==> src/rtl/due_bridge_pkg.sv <==
// Shared types and default widths for the Due bus bridge and the memory it fronts.
package due_bridge_pkg;

    localparam int ADDR_W = 22;
    localparam int DATA_W = 16;

    typedef enum logic [2:0] {
        ST_IDLE,
        ST_WRITE,
        ST_READ,
        ST_RD_WAIT,
        ST_HOLD
    } state_t;

endpackage

==> src/rtl/due_bus_bridge_strobe_sync.sv <==
// Multi-stage synchronizer for one asynchronous host strobe; resets to inactive.
module strobe_sync #(
    parameter int STAGES = 2
) (
    input  logic clk,
    input  logic rst_n,
    input  logic async_i,
    output logic sync_o
);

    logic [STAGES-1:0] sync_q;

    always_ff @(posedge clk or negedge rst_n) begin
        if (!rst_n) begin
            sync_q <= '0;
        end else begin
            sync_q <= {sync_q[STAGES-2:0], async_i};
        end
    end

    assign sync_o = sync_q[STAGES-1];

endmodule

==> src/rtl/due_bus_bridge.sv <==
// Arduino Due static-memory bus to single-cycle memory request bridge.
//
// state      | meaning
// -----------+---------------------------------------------------------
// ST_IDLE    | waiting for a synchronized strobe; both low -> bus_err
// ST_WRITE   | mem_w_en pulse is on the memory port
// ST_READ    | mem_r_en pulse is on the memory port
// ST_RD_WAIT | counting read latency; strobe drop aborts the read
// ST_HOLD    | bus_ready (and bus_oe for reads) until the strobe drops
module due_bus_bridge #(
    parameter int ADDR_W      = due_bridge_pkg::ADDR_W,
    parameter int DATA_W      = due_bridge_pkg::DATA_W,
    parameter int SYNC_STAGES = 2,
    parameter int RD_LATENCY  = 1
) (
    input  logic              clk,
    input  logic              rst_n,
    input  logic              bus_cs_n,
    input  logic              bus_rd_n,
    input  logic              bus_wr_n,
    input  logic [ADDR_W-1:0] bus_addr,
    input  logic [DATA_W-1:0] bus_din,
    output logic [DATA_W-1:0] bus_dout,
    output logic              bus_oe,
    output logic              bus_ready,
    output logic              bus_err,
    output logic              mem_w_en,
    output logic              mem_r_en,
    output logic [ADDR_W-1:0] mem_w_addr,
    output logic [ADDR_W-1:0] mem_r_addr,
    output logic [DATA_W-1:0] mem_w_data,
    input  logic [DATA_W-1:0] mem_r_data
);
    import due_bridge_pkg::*;

    localparam int CNT_W = $clog2(RD_LATENCY + 1);

    logic rd_s;
    logic wr_s;

    strobe_sync #(.STAGES(SYNC_STAGES)) u_rd_sync (
        .clk     (clk),
        .rst_n   (rst_n),
        .async_i (!bus_cs_n && !bus_rd_n),
        .sync_o  (rd_s)
    );

    strobe_sync #(.STAGES(SYNC_STAGES)) u_wr_sync (
        .clk     (clk),
        .rst_n   (rst_n),
        .async_i (!bus_cs_n && !bus_wr_n),
        .sync_o  (wr_s)
    );

    state_t            state_q, state_d;
    logic              op_rd_q, op_rd_d;
    logic [CNT_W-1:0]  cnt_q, cnt_d;
    logic              w_en_q, w_en_d;
    logic              r_en_q, r_en_d;
    logic [ADDR_W-1:0] w_addr_q, w_addr_d;
    logic [ADDR_W-1:0] r_addr_q, r_addr_d;
    logic [DATA_W-1:0] w_data_q, w_data_d;
    logic [DATA_W-1:0] dout_q, dout_d;
    logic              oe_q, oe_d;
    logic              ready_q, ready_d;
    logic              err_q, err_d;

    always_ff @(posedge clk or negedge rst_n) begin
        if (!rst_n) begin
            state_q  <= ST_IDLE;
            op_rd_q  <= 1'b0;
            cnt_q    <= '0;
            w_en_q   <= 1'b0;
            r_en_q   <= 1'b0;
            w_addr_q <= '0;
            r_addr_q <= '0;
            w_data_q <= '0;
            dout_q   <= '0;
            oe_q     <= 1'b0;
            ready_q  <= 1'b0;
            err_q    <= 1'b0;
        end else begin
            state_q  <= state_d;
            op_rd_q  <= op_rd_d;
            cnt_q    <= cnt_d;
            w_en_q   <= w_en_d;
            r_en_q   <= r_en_d;
            w_addr_q <= w_addr_d;
            r_addr_q <= r_addr_d;
            w_data_q <= w_data_d;
            dout_q   <= dout_d;
            oe_q     <= oe_d;
            ready_q  <= ready_d;
            err_q    <= err_d;
        end
    end

    // Enables and status are computed one state ahead so they come straight from flops.
    always_comb begin
        state_d  = state_q;
        op_rd_d  = op_rd_q;
        cnt_d    = cnt_q;
        w_en_d   = 1'b0;
        r_en_d   = 1'b0;
        w_addr_d = w_addr_q;
        r_addr_d = r_addr_q;
        w_data_d = w_data_q;
        dout_d   = dout_q;
        oe_d     = oe_q;
        ready_d  = ready_q;
        err_d    = err_q;

        case (state_q)
            ST_IDLE: begin
                ready_d = 1'b0;
                oe_d    = 1'b0;
                if (rd_s && wr_s) begin
                    err_d = 1'b1;
                end else if (wr_s) begin
                    state_d  = ST_WRITE;
                    op_rd_d  = 1'b0;
                    w_en_d   = 1'b1;
                    w_addr_d = bus_addr;
                    w_data_d = bus_din;
                end else if (rd_s) begin
                    state_d  = ST_READ;
                    op_rd_d  = 1'b1;
                    r_en_d   = 1'b1;
                    r_addr_d = bus_addr;
                end
            end
            ST_WRITE: begin
                state_d = ST_HOLD;
                ready_d = 1'b1;
            end
            ST_READ: begin
                state_d = ST_RD_WAIT;
                cnt_d   = CNT_W'(RD_LATENCY);
            end
            ST_RD_WAIT: begin
                if (!rd_s) begin
                    state_d = ST_IDLE;
                end else if (cnt_q == CNT_W'(1)) begin
                    state_d = ST_HOLD;
                    dout_d  = mem_r_data;
                    ready_d = 1'b1;
                    oe_d    = 1'b1;
                end else begin
                    cnt_d = cnt_q - CNT_W'(1);
                end
            end
            ST_HOLD: begin
                if (op_rd_q ? !rd_s : !wr_s) begin
                    state_d = ST_IDLE;
                    ready_d = 1'b0;
                    oe_d    = 1'b0;
                end
            end
            default: begin
                state_d = ST_IDLE;
            end
        endcase
    end

    assign bus_dout   = dout_q;
    assign bus_oe     = oe_q;
    assign bus_ready  = ready_q;
    assign bus_err    = err_q;
    assign mem_w_en   = w_en_q;
    assign mem_r_en   = r_en_q;
    assign mem_w_addr = w_addr_q;
    assign mem_r_addr = r_addr_q;
    assign mem_w_data = w_data_q;

endmodule

==> config.mk <==
export PLATFORM = asap7
export DESIGN_NAME = due_bus_bridge
export DESIGN_NICKNAME = d
export VERILOG_FILES = /design/src/rtl/due_bridge_pkg.sv /design/src/rtl/due_bus_bridge_strobe_sync.sv /design/src/rtl/due_bus_bridge.sv
export SDC_FILE = /design/constraint.sdc
export NUM_CORES = 1
export LEC_CHECK = 0
export ABC_AREA = 1
export BUFFER_PORTS_ARGS = -buffer_cell BUFx4_ASAP7_75t_R
export CAP_MARGIN = 30
export CORE_MARGIN = 0.75
export CORE_UTILIZATION = 53
export CORNER = BC
export DETAILED_ROUTE_END_ITERATION = 8
export GPL_TIMING_DRIVEN = 0
export PLACE_DENSITY = 0.89
export SLEW_MARGIN = 5
export SYNTH_ARGS = -nofsm -noshare
export SYNTH_HDL_FRONTEND = slang
export SYNTH_SLANG_ARGS = --single-unit
==> constraint.sdc <==
# times in ps, capacitances in fF
create_clock -name clk -period 200 [get_ports clk]
set_input_delay 30 -clock clk [delete_from_list [all_inputs] [get_ports clk]]
set_output_delay 30 -clock clk [all_outputs]
set_load 0.5 [all_outputs]
==> reports/metrics.yaml, run 1 <==
status: "complete, but fails checks"
violations: "negative hold slack"
antenna_cells: 0
yosysSeqAreaShare_pct: 55.4
crit_path_max_fanout: 10
switching_power_uw: 1030
grt_usage_pct: 10.5
viasPerCell: 5.74
crit_end: "mem_w_addr[0]$_DFFE_PN0P_"
synth.distinct_cells: 22
ys_ff_latch: 90
clockBufferDepth: 2
grt_pass1_vias: 4479
wl_mm: 1.24
syn_area_um2: 61.6
clock_sinks: 90
dp.cells: 714
startpoint: "state_q[2]$_DFFE_PN0P_"
hpwlAfterDp_um: 951
ant_nets: 0
die_h_um: 12.3
wl_m3_um: 645
fin_skew_ps: 2.57
final_hold_viol_count: 2
vdd_drop_max_mv: 16.4
syn_inst: 408
grt_util_m4_pct: 3.06
grtUsagem2_pct: 22.0
design.die.area_um2: 151
wirelength_m2_um: 386
htreeDepth: 3
row_count: 39
layoutNonFillerInstCount: 773
period_share_pct: 96.9
io_pins: 140
numCtsBuffers: 9
dp_worst_setup_slack_ps: 4.71
nets: 750
core_um2: 113
syn_to_final_growth_pct: 41.2
endpoint_kind: "flop"
fillers: 492
start_util_pct: 54.4
path_clk_slew_ps: 19
report.final.slew_viol_count: 0
post_drt_wl_per_cell_um: 1.60
dr.first_iter.drc_count: 71
overflow: 0
cp.required_ps: 233
rrSetupSlack_ps: 6
setup_slack_ps: 6.13
grt.m3_usage_pct: 22.3
yosys_warnings: 1
place.gp.congestion: 0.572
min_period_ps: 194
clk_latency_ps: 47
swShare_pct: 32.9
setup_viol: 0
drv_cap: 0
drive_above_1_share_pct: 34.0
worst_hold_slack_ps: -0.329
cts_tree: "built"
startpoint_type: "flop"
busiest_layer: "M3"
fmax_mhz: 5160
drc: 0
p_clk_share_pct: 13.1
rr_endpoint: "mem_w_addr[0]$_DFFE_PN0P_"
p_comb_share_pct: 45.0
p_leak_uw: 0.0421
reg2reg_depth: 7
port_buffers: 139
power_density_nw_per_um2: 36200
die_width_um: 12.3
intPower_uw: 2120
seq_power_share_pct: 41.9
avgSynthCellArea_um2: 0.151
vias: 4439
fin_tns_setup_ps: 0
grt_pass1_wl_mm: 2.06
regToRegStartpoint: "state_q[2]$_DFFE_PN0P_"
wl_m4_um: 141
tightest_slew_ps: 204
worstHoldPathType: "input pin to asynchronous set/reset pin"
max-slew-margin-rel_pct: 36.3
first_pass_iters: 3
cts_root_buf: "BUFx4"
worstPathArrival_ps: 227
worstSetupPathType: "flop to flop"
grt_start_max_net_pins: 91
-- power groups by stage --
stage | Combinational, uW | Clock (uW) | Sequential, uW
after global routing | 1490 | 433 | 1340
after detailed placement | 1390 | 0 | 1340
final | 1420 | 412 | 1320
after global placement | 1370 | 0 | 1330
after floorplan | 727 | 0 | 1310
after CTS | 1410 | 415 | 1320
-- worst min path at each step --
stage,depth (start not counted),to,slack [ps],from
5_1_grt,3,mem_r_addr[21]$_DFFE_PN0P_,0.02,bus_addr[21]
6_report,1,bus_dout[9]$_DFFE_PN0P_,-0.3,rst_n
4_1_cts,3,mem_w_addr[5]$_DFFE_PN0P_,0.04,bus_addr[5]
3_5_place_dp,1,u_rd_sync.sync_q[1]$_DFF_PN0_,32,u_rd_sync.sync_q[0]$_DFF_PN0_
2_1_floorplan,0,bus_dout[0]$_DFFE_PN0P_,13,rst_n
3_3_place_gp,1,u_rd_sync.sync_q[1]$_DFF_PN0_,31,u_rd_sync.sync_q[0]$_DFF_PN0_
-- metal layers --
layer,part of all wire (%),vias to the layer above
M7,0,-
M6,0,0
M5,5.1,0
M4,11,84
M3,52,324
M2,31,2329
M1,-,1702
-- synth_stat cells, drive strengths merged --
| cell type | n | area share, % |
|---|---|---|
| OA211 | 2 | 0.38 |
| AOI21 | 4 | 0.76 |
| NAND3 | 1 | 0.26 |
| OR4 | 1 | 0.17 |
| NOR2 | 11 | 1.8 |
| TIEHI | 1 | 0.071 |
| AO21 | 18 | 2.6 |
| INV | 94 | 6.7 |
| NOR3 | 2 | 0.52 |
| BUF | 20 | 3.6 |
| OAI21 | 67 | 13 |
| NAND2 | 79 | 12 |
| XOR2 | 1 | 0.26 |
| AND3 | 17 | 2.4 |
| DFFASRHQN | 90 | 55 |
-- metrics by stage --
stage	hold slack [ps]	utilization [%]	power (uW)	cell area (um2)
finish	-0.329	76.8	3150	86.9
global route	0.0209	76.8	3260	86.9
CTS	0.0394	76.1	3150	86.2
detailed placement	31.9	72.4	2740	81.9
global placement	31.1	72.4	2700	81.9
floorplan	13.1	-	2040	65.4
-- area by class of cell --
type | count | area, um2 | area share, %
plain buffers | 19 | 2.20 | 2.53
clock inverters | 1 | 0.0875 | 0.101
inverters | 94 | 4.14 | 4.76
repair buffers | 184 | 17.5 | 20.2
flip-flops and latches | 90 | 34.1 | 39.3
multi-input cells | 203 | 21.0 | 24.2
tie cells | 90 | 3.94 | 4.53
clock buffers | 14 | 1.60 | 1.85
well taps | 78 | 2.27 | 2.62
-- state kept, by name (all words and copies together) (netlist names), 2 cells and up --
signal            flops
u_rd_sync.sync_q      2
state_q               3
mem_w_addr           22
mem_r_addr           22
u_wr_sync.sync_q      2
bus_dout             16
mem_w_data           16
-- worst max-delay path, cell delays in order, from the launching register on --
cell and delay [ps]:
DFFASRHQNx1 60, INVx3 20, NOR2x2 17, AND3x1 15
BUFx3 16, BUFx6f 19, BUFx6f 19, OAI21x1 10
-- repair_timing --
action / 4_1_cts / 5_1_grt
gates resized for setup: 0 / 1
hold buffers: 35 / 5
endpoints found under the setup margin: 0 / 56
setup buffers: 0 / 5
endpoints found under the hold margin: 33 / 6
-- layout by cell type (no fill, tap or decap), types with 4 or more instances in the layout --
cell type | synthesis | layout
BUFx4 | 0 | 148
BUFx3 | 8 | 12
BUFx2 | 4 | 46
OAI21x1 | 67 | 67
NAND2x2 | 12 | 12
NAND2x1 | 67 | 67
AND3x1 | 17 | 17
TIEHIx1 | 1 | 90
BUFx6f | 6 | 6
AO21x1 | 18 | 18
NOR2x1 | 9 | 9
INVx1 | 93 | 93
AOI21x1 | 4 | 4
DFFASRHQNx1 | 90 | 90
-- cell families (layout without fill, tap and decap cells) --
logic type	after synthesis	after routing	share of synthesized area (%)
and+or+nand+nor	111	111	17.5
AOI/OAI and AO/OA	91	91	16.4
other	1	90	0.0711
DFF	90	90	55.4
xor gates and xnor gates	1	1	0.261
buffers and inverters	114	312	10.4
No activity file was read; power rests on OpenSTA's default activity.
==> run 2, diff against run 1 <==
--- a/config.mk
+++ b/config.mk
@@ -9,11 +9,11 @@
 export BUFFER_PORTS_ARGS = -buffer_cell BUFx4_ASAP7_75t_R
 export CAP_MARGIN = 30
 export CORE_MARGIN = 0.75
-export CORE_UTILIZATION = 53
+export CORE_UTILIZATION = 57
 export CORNER = BC
 export DETAILED_ROUTE_END_ITERATION = 8
 export GPL_TIMING_DRIVEN = 0
-export PLACE_DENSITY = 0.89
+export PLACE_DENSITY = 0.94
 export SLEW_MARGIN = 5
 export SYNTH_ARGS = -nofsm -noshare
 export SYNTH_HDL_FRONTEND = slang
==> constraint.sdc (replaced) <==
# times in ps, capacitances in fF
create_clock -name clk -period 250 [get_ports clk]
set_input_delay 37.5 -clock clk [delete_from_list [all_inputs] [get_ports clk]]
set_output_delay 37.5 -clock clk [all_outputs]
set_load 0.5 [all_outputs]
==> reports/metrics.yaml, run 2 (synthesis results as in run 1) <==
setup_viol: 0
fin_tns_setup_ps: 0
fin_skew_ps: 4.21
clock_sinks: 90
worstSetupPathType: "flop to flop"
worstPathArrival_ps: 236
fillers: 492
dr.first_iter.drc_count: 59
core_um2: 106
die_h_um: 11.9
fmax_mhz: 4970
drc: 0
overflow: 0
startpoint_type: "flop"
row_count: 38
grt_start_max_net_pins: 91
antenna_cells: 0
status: "completed"
critPathMostFrequentCell: "BUFx2"
first_pass_iters: 2
worstHoldPathType: "input pin to asynchronous set/reset pin"
hpwlAfterDp_um: 955
grt_pass1_vias: 4263
cp.required_ps: 285
min_period_ps: 201
design.die.area_um2: 141
path_clk_slew_ps: 31
cts_root_buf: "BUFx2"
rsz0062_at_grt: "no"
port_buffers: 139
final_common_cell: "BUFx4"
ctsResizeCount: 0
tightest_slew_ps: 216
vdd_drop_max_mv: 13.0
critPathMaxStageDelay_ps: 64
numCtsBuffers: 9
wl_m4_um: 152
p_leak_uw: 0.0400
syn_to_final_growth_pct: 36.1
grt_usage_pct: 11.1
post_drt_wl_per_cell_um: 1.64
timing.critical_path.buf_inv: 3
start_util_pct: 57.9
clk_latency_ps: 48
max-slew-margin-rel_pct: 32.6
final_hold_viol_count: 0
ant_nets: 0
crit_family: "buffers and inverters"
report.final.slew_viol_count: 0
period_share_pct: 80.5
wl_mm: 1.20
wl_m3_um: 590
clockBufferDepth: 2
dp.cells: 712
htreeDepth: 3
cp_slowest_cell: "DFFASRHQNx1"
nets: 711
final_cell_mix: "139 x BUFx4, 93 x INVx1, 90 x DFFASRHQNx1, 90 x TIEHIx1"
layoutNonFillerInstCount: 733
drive_above_1_share_pct: 30.1
power_density_nw_per_um2: 29500
viasPerCell: 5.87
cts_hold_buffers: 4
endpoint_kind: "flop"
die_width_um: 11.9
rrSetupSlack_ps: 49
place.gp.congestion: 0.566
drv_cap: 0
vias: 4301
grt_pass1_wl_mm: 2.00
cts_tree: "built"
cts_setup_buffers: 0
path_cells: "INVx3 > NOR3x1 > BUFx2 > BUFx2 > AND3x1 > AO21x1"
wirelength_m2_um: 384
io_pins: 140
crit_path_max_fanout: 10
==> run 2: cell count changes in the layout (fill, tap and decap cells not counted), moves of 2 or more <==
| cell | before | now |
|---|---|---|
| BUFx2 | 46 | 19 |
| BUFx3 | 12 | 8 |
| BUFx4 | 148 | 139 |
| BUFx8 | 0 | 2 |
==> run 2: area by class of cell <==
class	count	area (um2)	area share, %
clock inverters	3	0.248	0.296
inverters	94	4.14	4.94
plain buffers	20	2.25	2.68
flip-flops and latches	90	34.1	40.7
multi-input cells	203	21.0	25.1
repair buffers	144	14.6	17.4
tie cells	90	3.94	4.70
clock buffers	13	1.31	1.57
well taps	76	2.22	2.65
==> run 2: path summary, 6_finish.rpt <==
| check | startpoint | end | cells past startpoint |
|---|---|---|---|
| min reg2reg | u_rd_sync.sync_q[0]$_DFF_PN0_ | u_rd_sync.sync_q[1]$_DFF_PN0_ | 1 |
| min | rst_n | bus_dout[12]$_DFFE_PN0P_ | 1 |
| max reg2reg | state_q[2]$_DFFE_PN0P_ | bus_dout[11]$_DFFE_PN0P_ | 6 |
| max in group asynchronous | rst_n | mem_w_addr[0]$_DFFE_PN0P_ | 1 |
| max | state_q[2]$_DFFE_PN0P_ | bus_dout[11]$_DFFE_PN0P_ | 6 |
| min in group clk | bus_addr[9] | mem_r_addr[9]$_DFFE_PN0P_ | 3 |
==> run 2: where the power goes <==
part	total [uW]	switching [uW]	leakage [uW]	internal (uW)
Combinational	1110	471	0.0285	640
Sequential	1060	180	0.0103	877
Clock	305	181	0.00115	124
Total	2470	832	0.0400	1640
==> run 2: per-stage QoR <==
stage                     util [%]  setup slack [ps]  hold slack, ps  cell area (um2)  power, uW
final                         78.8              48.7           0.265             83.8       2470
after global routing          78.8              40.6           0.523             83.8       2560
after CTS                     78.7              48.9            3.00             83.7       2480
after detailed placement      76.9              55.2            31.8             81.9       2190
after global placement        76.9              57.9            31.0             81.9       2160
after floorplan                  -              66.7            20.6             65.4       1630
==> run 2: layer usage <==
layer | up-vias | track usage [%] | share of wire (%)
M1 | 1625 | - | -
M2 | 2248 | 24.6 | 32
M3 | 342 | 22.2 | 49
M4 | 86 | 3.94 | 13
M5 | 0 | 4.59 | 6.2
M6 | 0 | 0 | 0
M7 | - | 0 | 0
==> run 3, diff against run 2 <==
--- a/config.mk
+++ b/config.mk
@@ -9,11 +9,11 @@
 export BUFFER_PORTS_ARGS = -buffer_cell BUFx4_ASAP7_75t_R
 export CAP_MARGIN = 30
 export CORE_MARGIN = 0.75
-export CORE_UTILIZATION = 57
+export CORE_UTILIZATION = 53
 export CORNER = BC
 export DETAILED_ROUTE_END_ITERATION = 8
 export GPL_TIMING_DRIVEN = 0
-export PLACE_DENSITY = 0.94
+export PLACE_DENSITY = 0.89
 export SLEW_MARGIN = 5
 export SYNTH_ARGS = -nofsm -noshare
 export SYNTH_HDL_FRONTEND = slang
==> constraint.sdc (replaced) <==
# times in ps, capacitances in fF
create_clock -name clk -period 199 [get_ports clk]
set_input_delay 29.85 -clock clk [delete_from_list [all_inputs] [get_ports clk]]
set_output_delay 29.85 -clock clk [all_outputs]
set_load 0.5 [all_outputs]
==> reports/metrics.yaml, run 3 (synthesis results as in run 1) <==
wl_m3_um: 646
worstPathArrival_ps: 225
critPathMaxStageDelay_ps: 44
die_width_um: 12.3
io_pins: 140
fin_util_pct: 76.5
wl_mm: 1.24
reg2reg_depth: 7
drc: 0
final_hold_viol_count: 2
path_clk_slew_ps: 19
numCtsBuffers: 9
max-slew-margin-rel_pct: 36.1
dp.cells: 714
row_count: 39
post_drt_wl_per_cell_um: 1.61
fin_tns_setup_ps: 0
grt_start_max_net_pins: 91
ctsResizeCount: 0
worstHoldPathType: "input pin to asynchronous set/reset pin"
die_h_um: 12.3
drv_cap: 0
rrSetupSlack_ps: 7
layoutNonFillerInstCount: 770
cts_tree: "built"
worstSetupPathType: "flop to flop"
report.final.slew_viol_count: 0
overflow: 0
grt_util_m4_pct: 3.01
crit_path_max_fanout: 10
endpoint_kind: "flop"
viasPerCell: 5.81
cp.required_ps: 232
status: "complete, but fails checks"
place.gp.congestion: 0.572
final_cell_mix: "148 x BUFx4, 93 x INVx1, 90 x DFFASRHQNx1, 90 x TIEHIx1"
wl_m4_um: 136
grt.m3_usage_pct: 22.4
rsz0062_at_grt: "no"
hpwlAfterDp_um: 951
regToRegStartpoint: "state_q[0]$_DFFE_PN0P_"
grtUsagem2_pct: 22.1
drive_above_1_share_pct: 33.7
rr_endpoint: "mem_r_addr[7]$_DFFE_PN0P_"
worst_hold_slack_ps: -0.517
dr.first_iter.drc_count: 105
grt_pass1_wl_mm: 2.07
htreeDepth: 3
clockBufferDepth: 2
wirelength_m2_um: 389
first_pass_iters: 4
power_density_nw_per_um2: 36500
vias: 4471
clock_sinks: 90
path_cells: "BUFx6f > NAND2x2 > NOR2x2 > NAND2x2 > NOR2x2 > BUFx3 > OAI21x1"
fmax_mhz: 5210
core_um2: 113
crit_end: "mem_r_addr[7]$_DFFE_PN0P_"
ant_nets: 0
syn_to_final_growth_pct: 40.7
start_util_pct: 54.4
antenna_cells: 0
cp_slowest_cell: "DFFASRHQNx1"
cts_root_buf: "BUFx4"
grt_usage_pct: 10.5
startpoint_type: "flop"
vdd_drop_max_mv: 16.8
period_share_pct: 96.4
design.die.area_um2: 151
startpoint: "state_q[0]$_DFFE_PN0P_"
busiest_layer: "M3"
clk_latency_ps: 47
tightest_slew_ps: 204
fillers: 492
p_leak_uw: 0.0418
violations: "negative hold slack"
setup_viol: 0
fin_skew_ps: 2.37
port_buffers: 139
grt_pass1_vias: 4488
final_common_cell: "BUFx4"
min_period_ps: 192
nets: 747
==> run 3: cell types whose count changed in the layout (fill, tap and decap cells not counted), sizes merged <==
cell / before / now
INV: 97 / 95
BUF: 177 / 214
==> run 3: final cells by class <==
| type | instances | area [um2] | share of cell area [%] |
|---|---|---|---|
| Sequential cell | 90 | 34.1 | 39.4 |
| Buffer | 20 | 2.25 | 2.59 |
| Clock inverter | 1 | 0.0875 | 0.101 |
| Inverter | 94 | 4.14 | 4.78 |
| Multi-Input combinational cell | 203 | 21.0 | 24.3 |
| Clock buffer | 14 | 1.60 | 1.85 |
| Tap cell | 78 | 2.27 | 2.63 |
| Timing Repair Buffer | 180 | 17.2 | 19.8 |
| Tie cell | 90 | 3.94 | 4.55 |
==> run 3: worst min-delay path by stage <==
stage	to	cells past startpoint
2_1_floorplan	bus_dout[0]$_DFFE_PN0P_	0
3_3_place_gp	u_rd_sync.sync_q[1]$_DFF_PN0_	1
3_5_place_dp	u_rd_sync.sync_q[1]$_DFF_PN0_	1
4_1_cts	mem_w_data[3]$_DFFE_PN0P_	3
5_1_grt	mem_r_addr[1]$_DFFE_PN0P_	3
6_report	bus_dout[9]$_DFFE_PN0P_	1
==> run 3: what timing repair did <==
item	in CTS	in global routing
setup buffers	1	0
endpoints found under the setup margin	2	0
hold endpoints to repair	35	5
hold buffers	36	4
==> run 3: power by group <==
group	leakage, uW	internal [uW]	switching, uW
Clock	0.00134	198	217
Combinational	0.0302	818	601
Sequential	0.0103	1100	221
==> run 3: per-layer routing <==
layer | vias to the layer above | share of wire (%)
M7 | - | 0
M6 | 0 | 0
M5 | 0 | 5.3
M4 | 85 | 11
M3 | 324 | 52
M2 | 2366 | 31
M1 | 1696 | -
==> run 3: critical path, delay by kind of cell, from the launching register on <==
family	cells	cell delay (ps)
compound gates	1	13
buf+inv	2	51
flops	1	44
simple gates	4	64
==> run 3: per-stage QoR <==
stage	hold slack (ps)	instance area (um2)	total power, uW	setup slack (ps)
CTS	0.0369	86.3	3170	8.99
floorplan	12.9	65.4	2050	15.7
detailed placement	31.9	81.9	2750	3.71
global placement	31.1	81.9	2720	6.49
global route	0.167	86.6	3270	0.138
finish	-0.517	86.6	3160	7.08
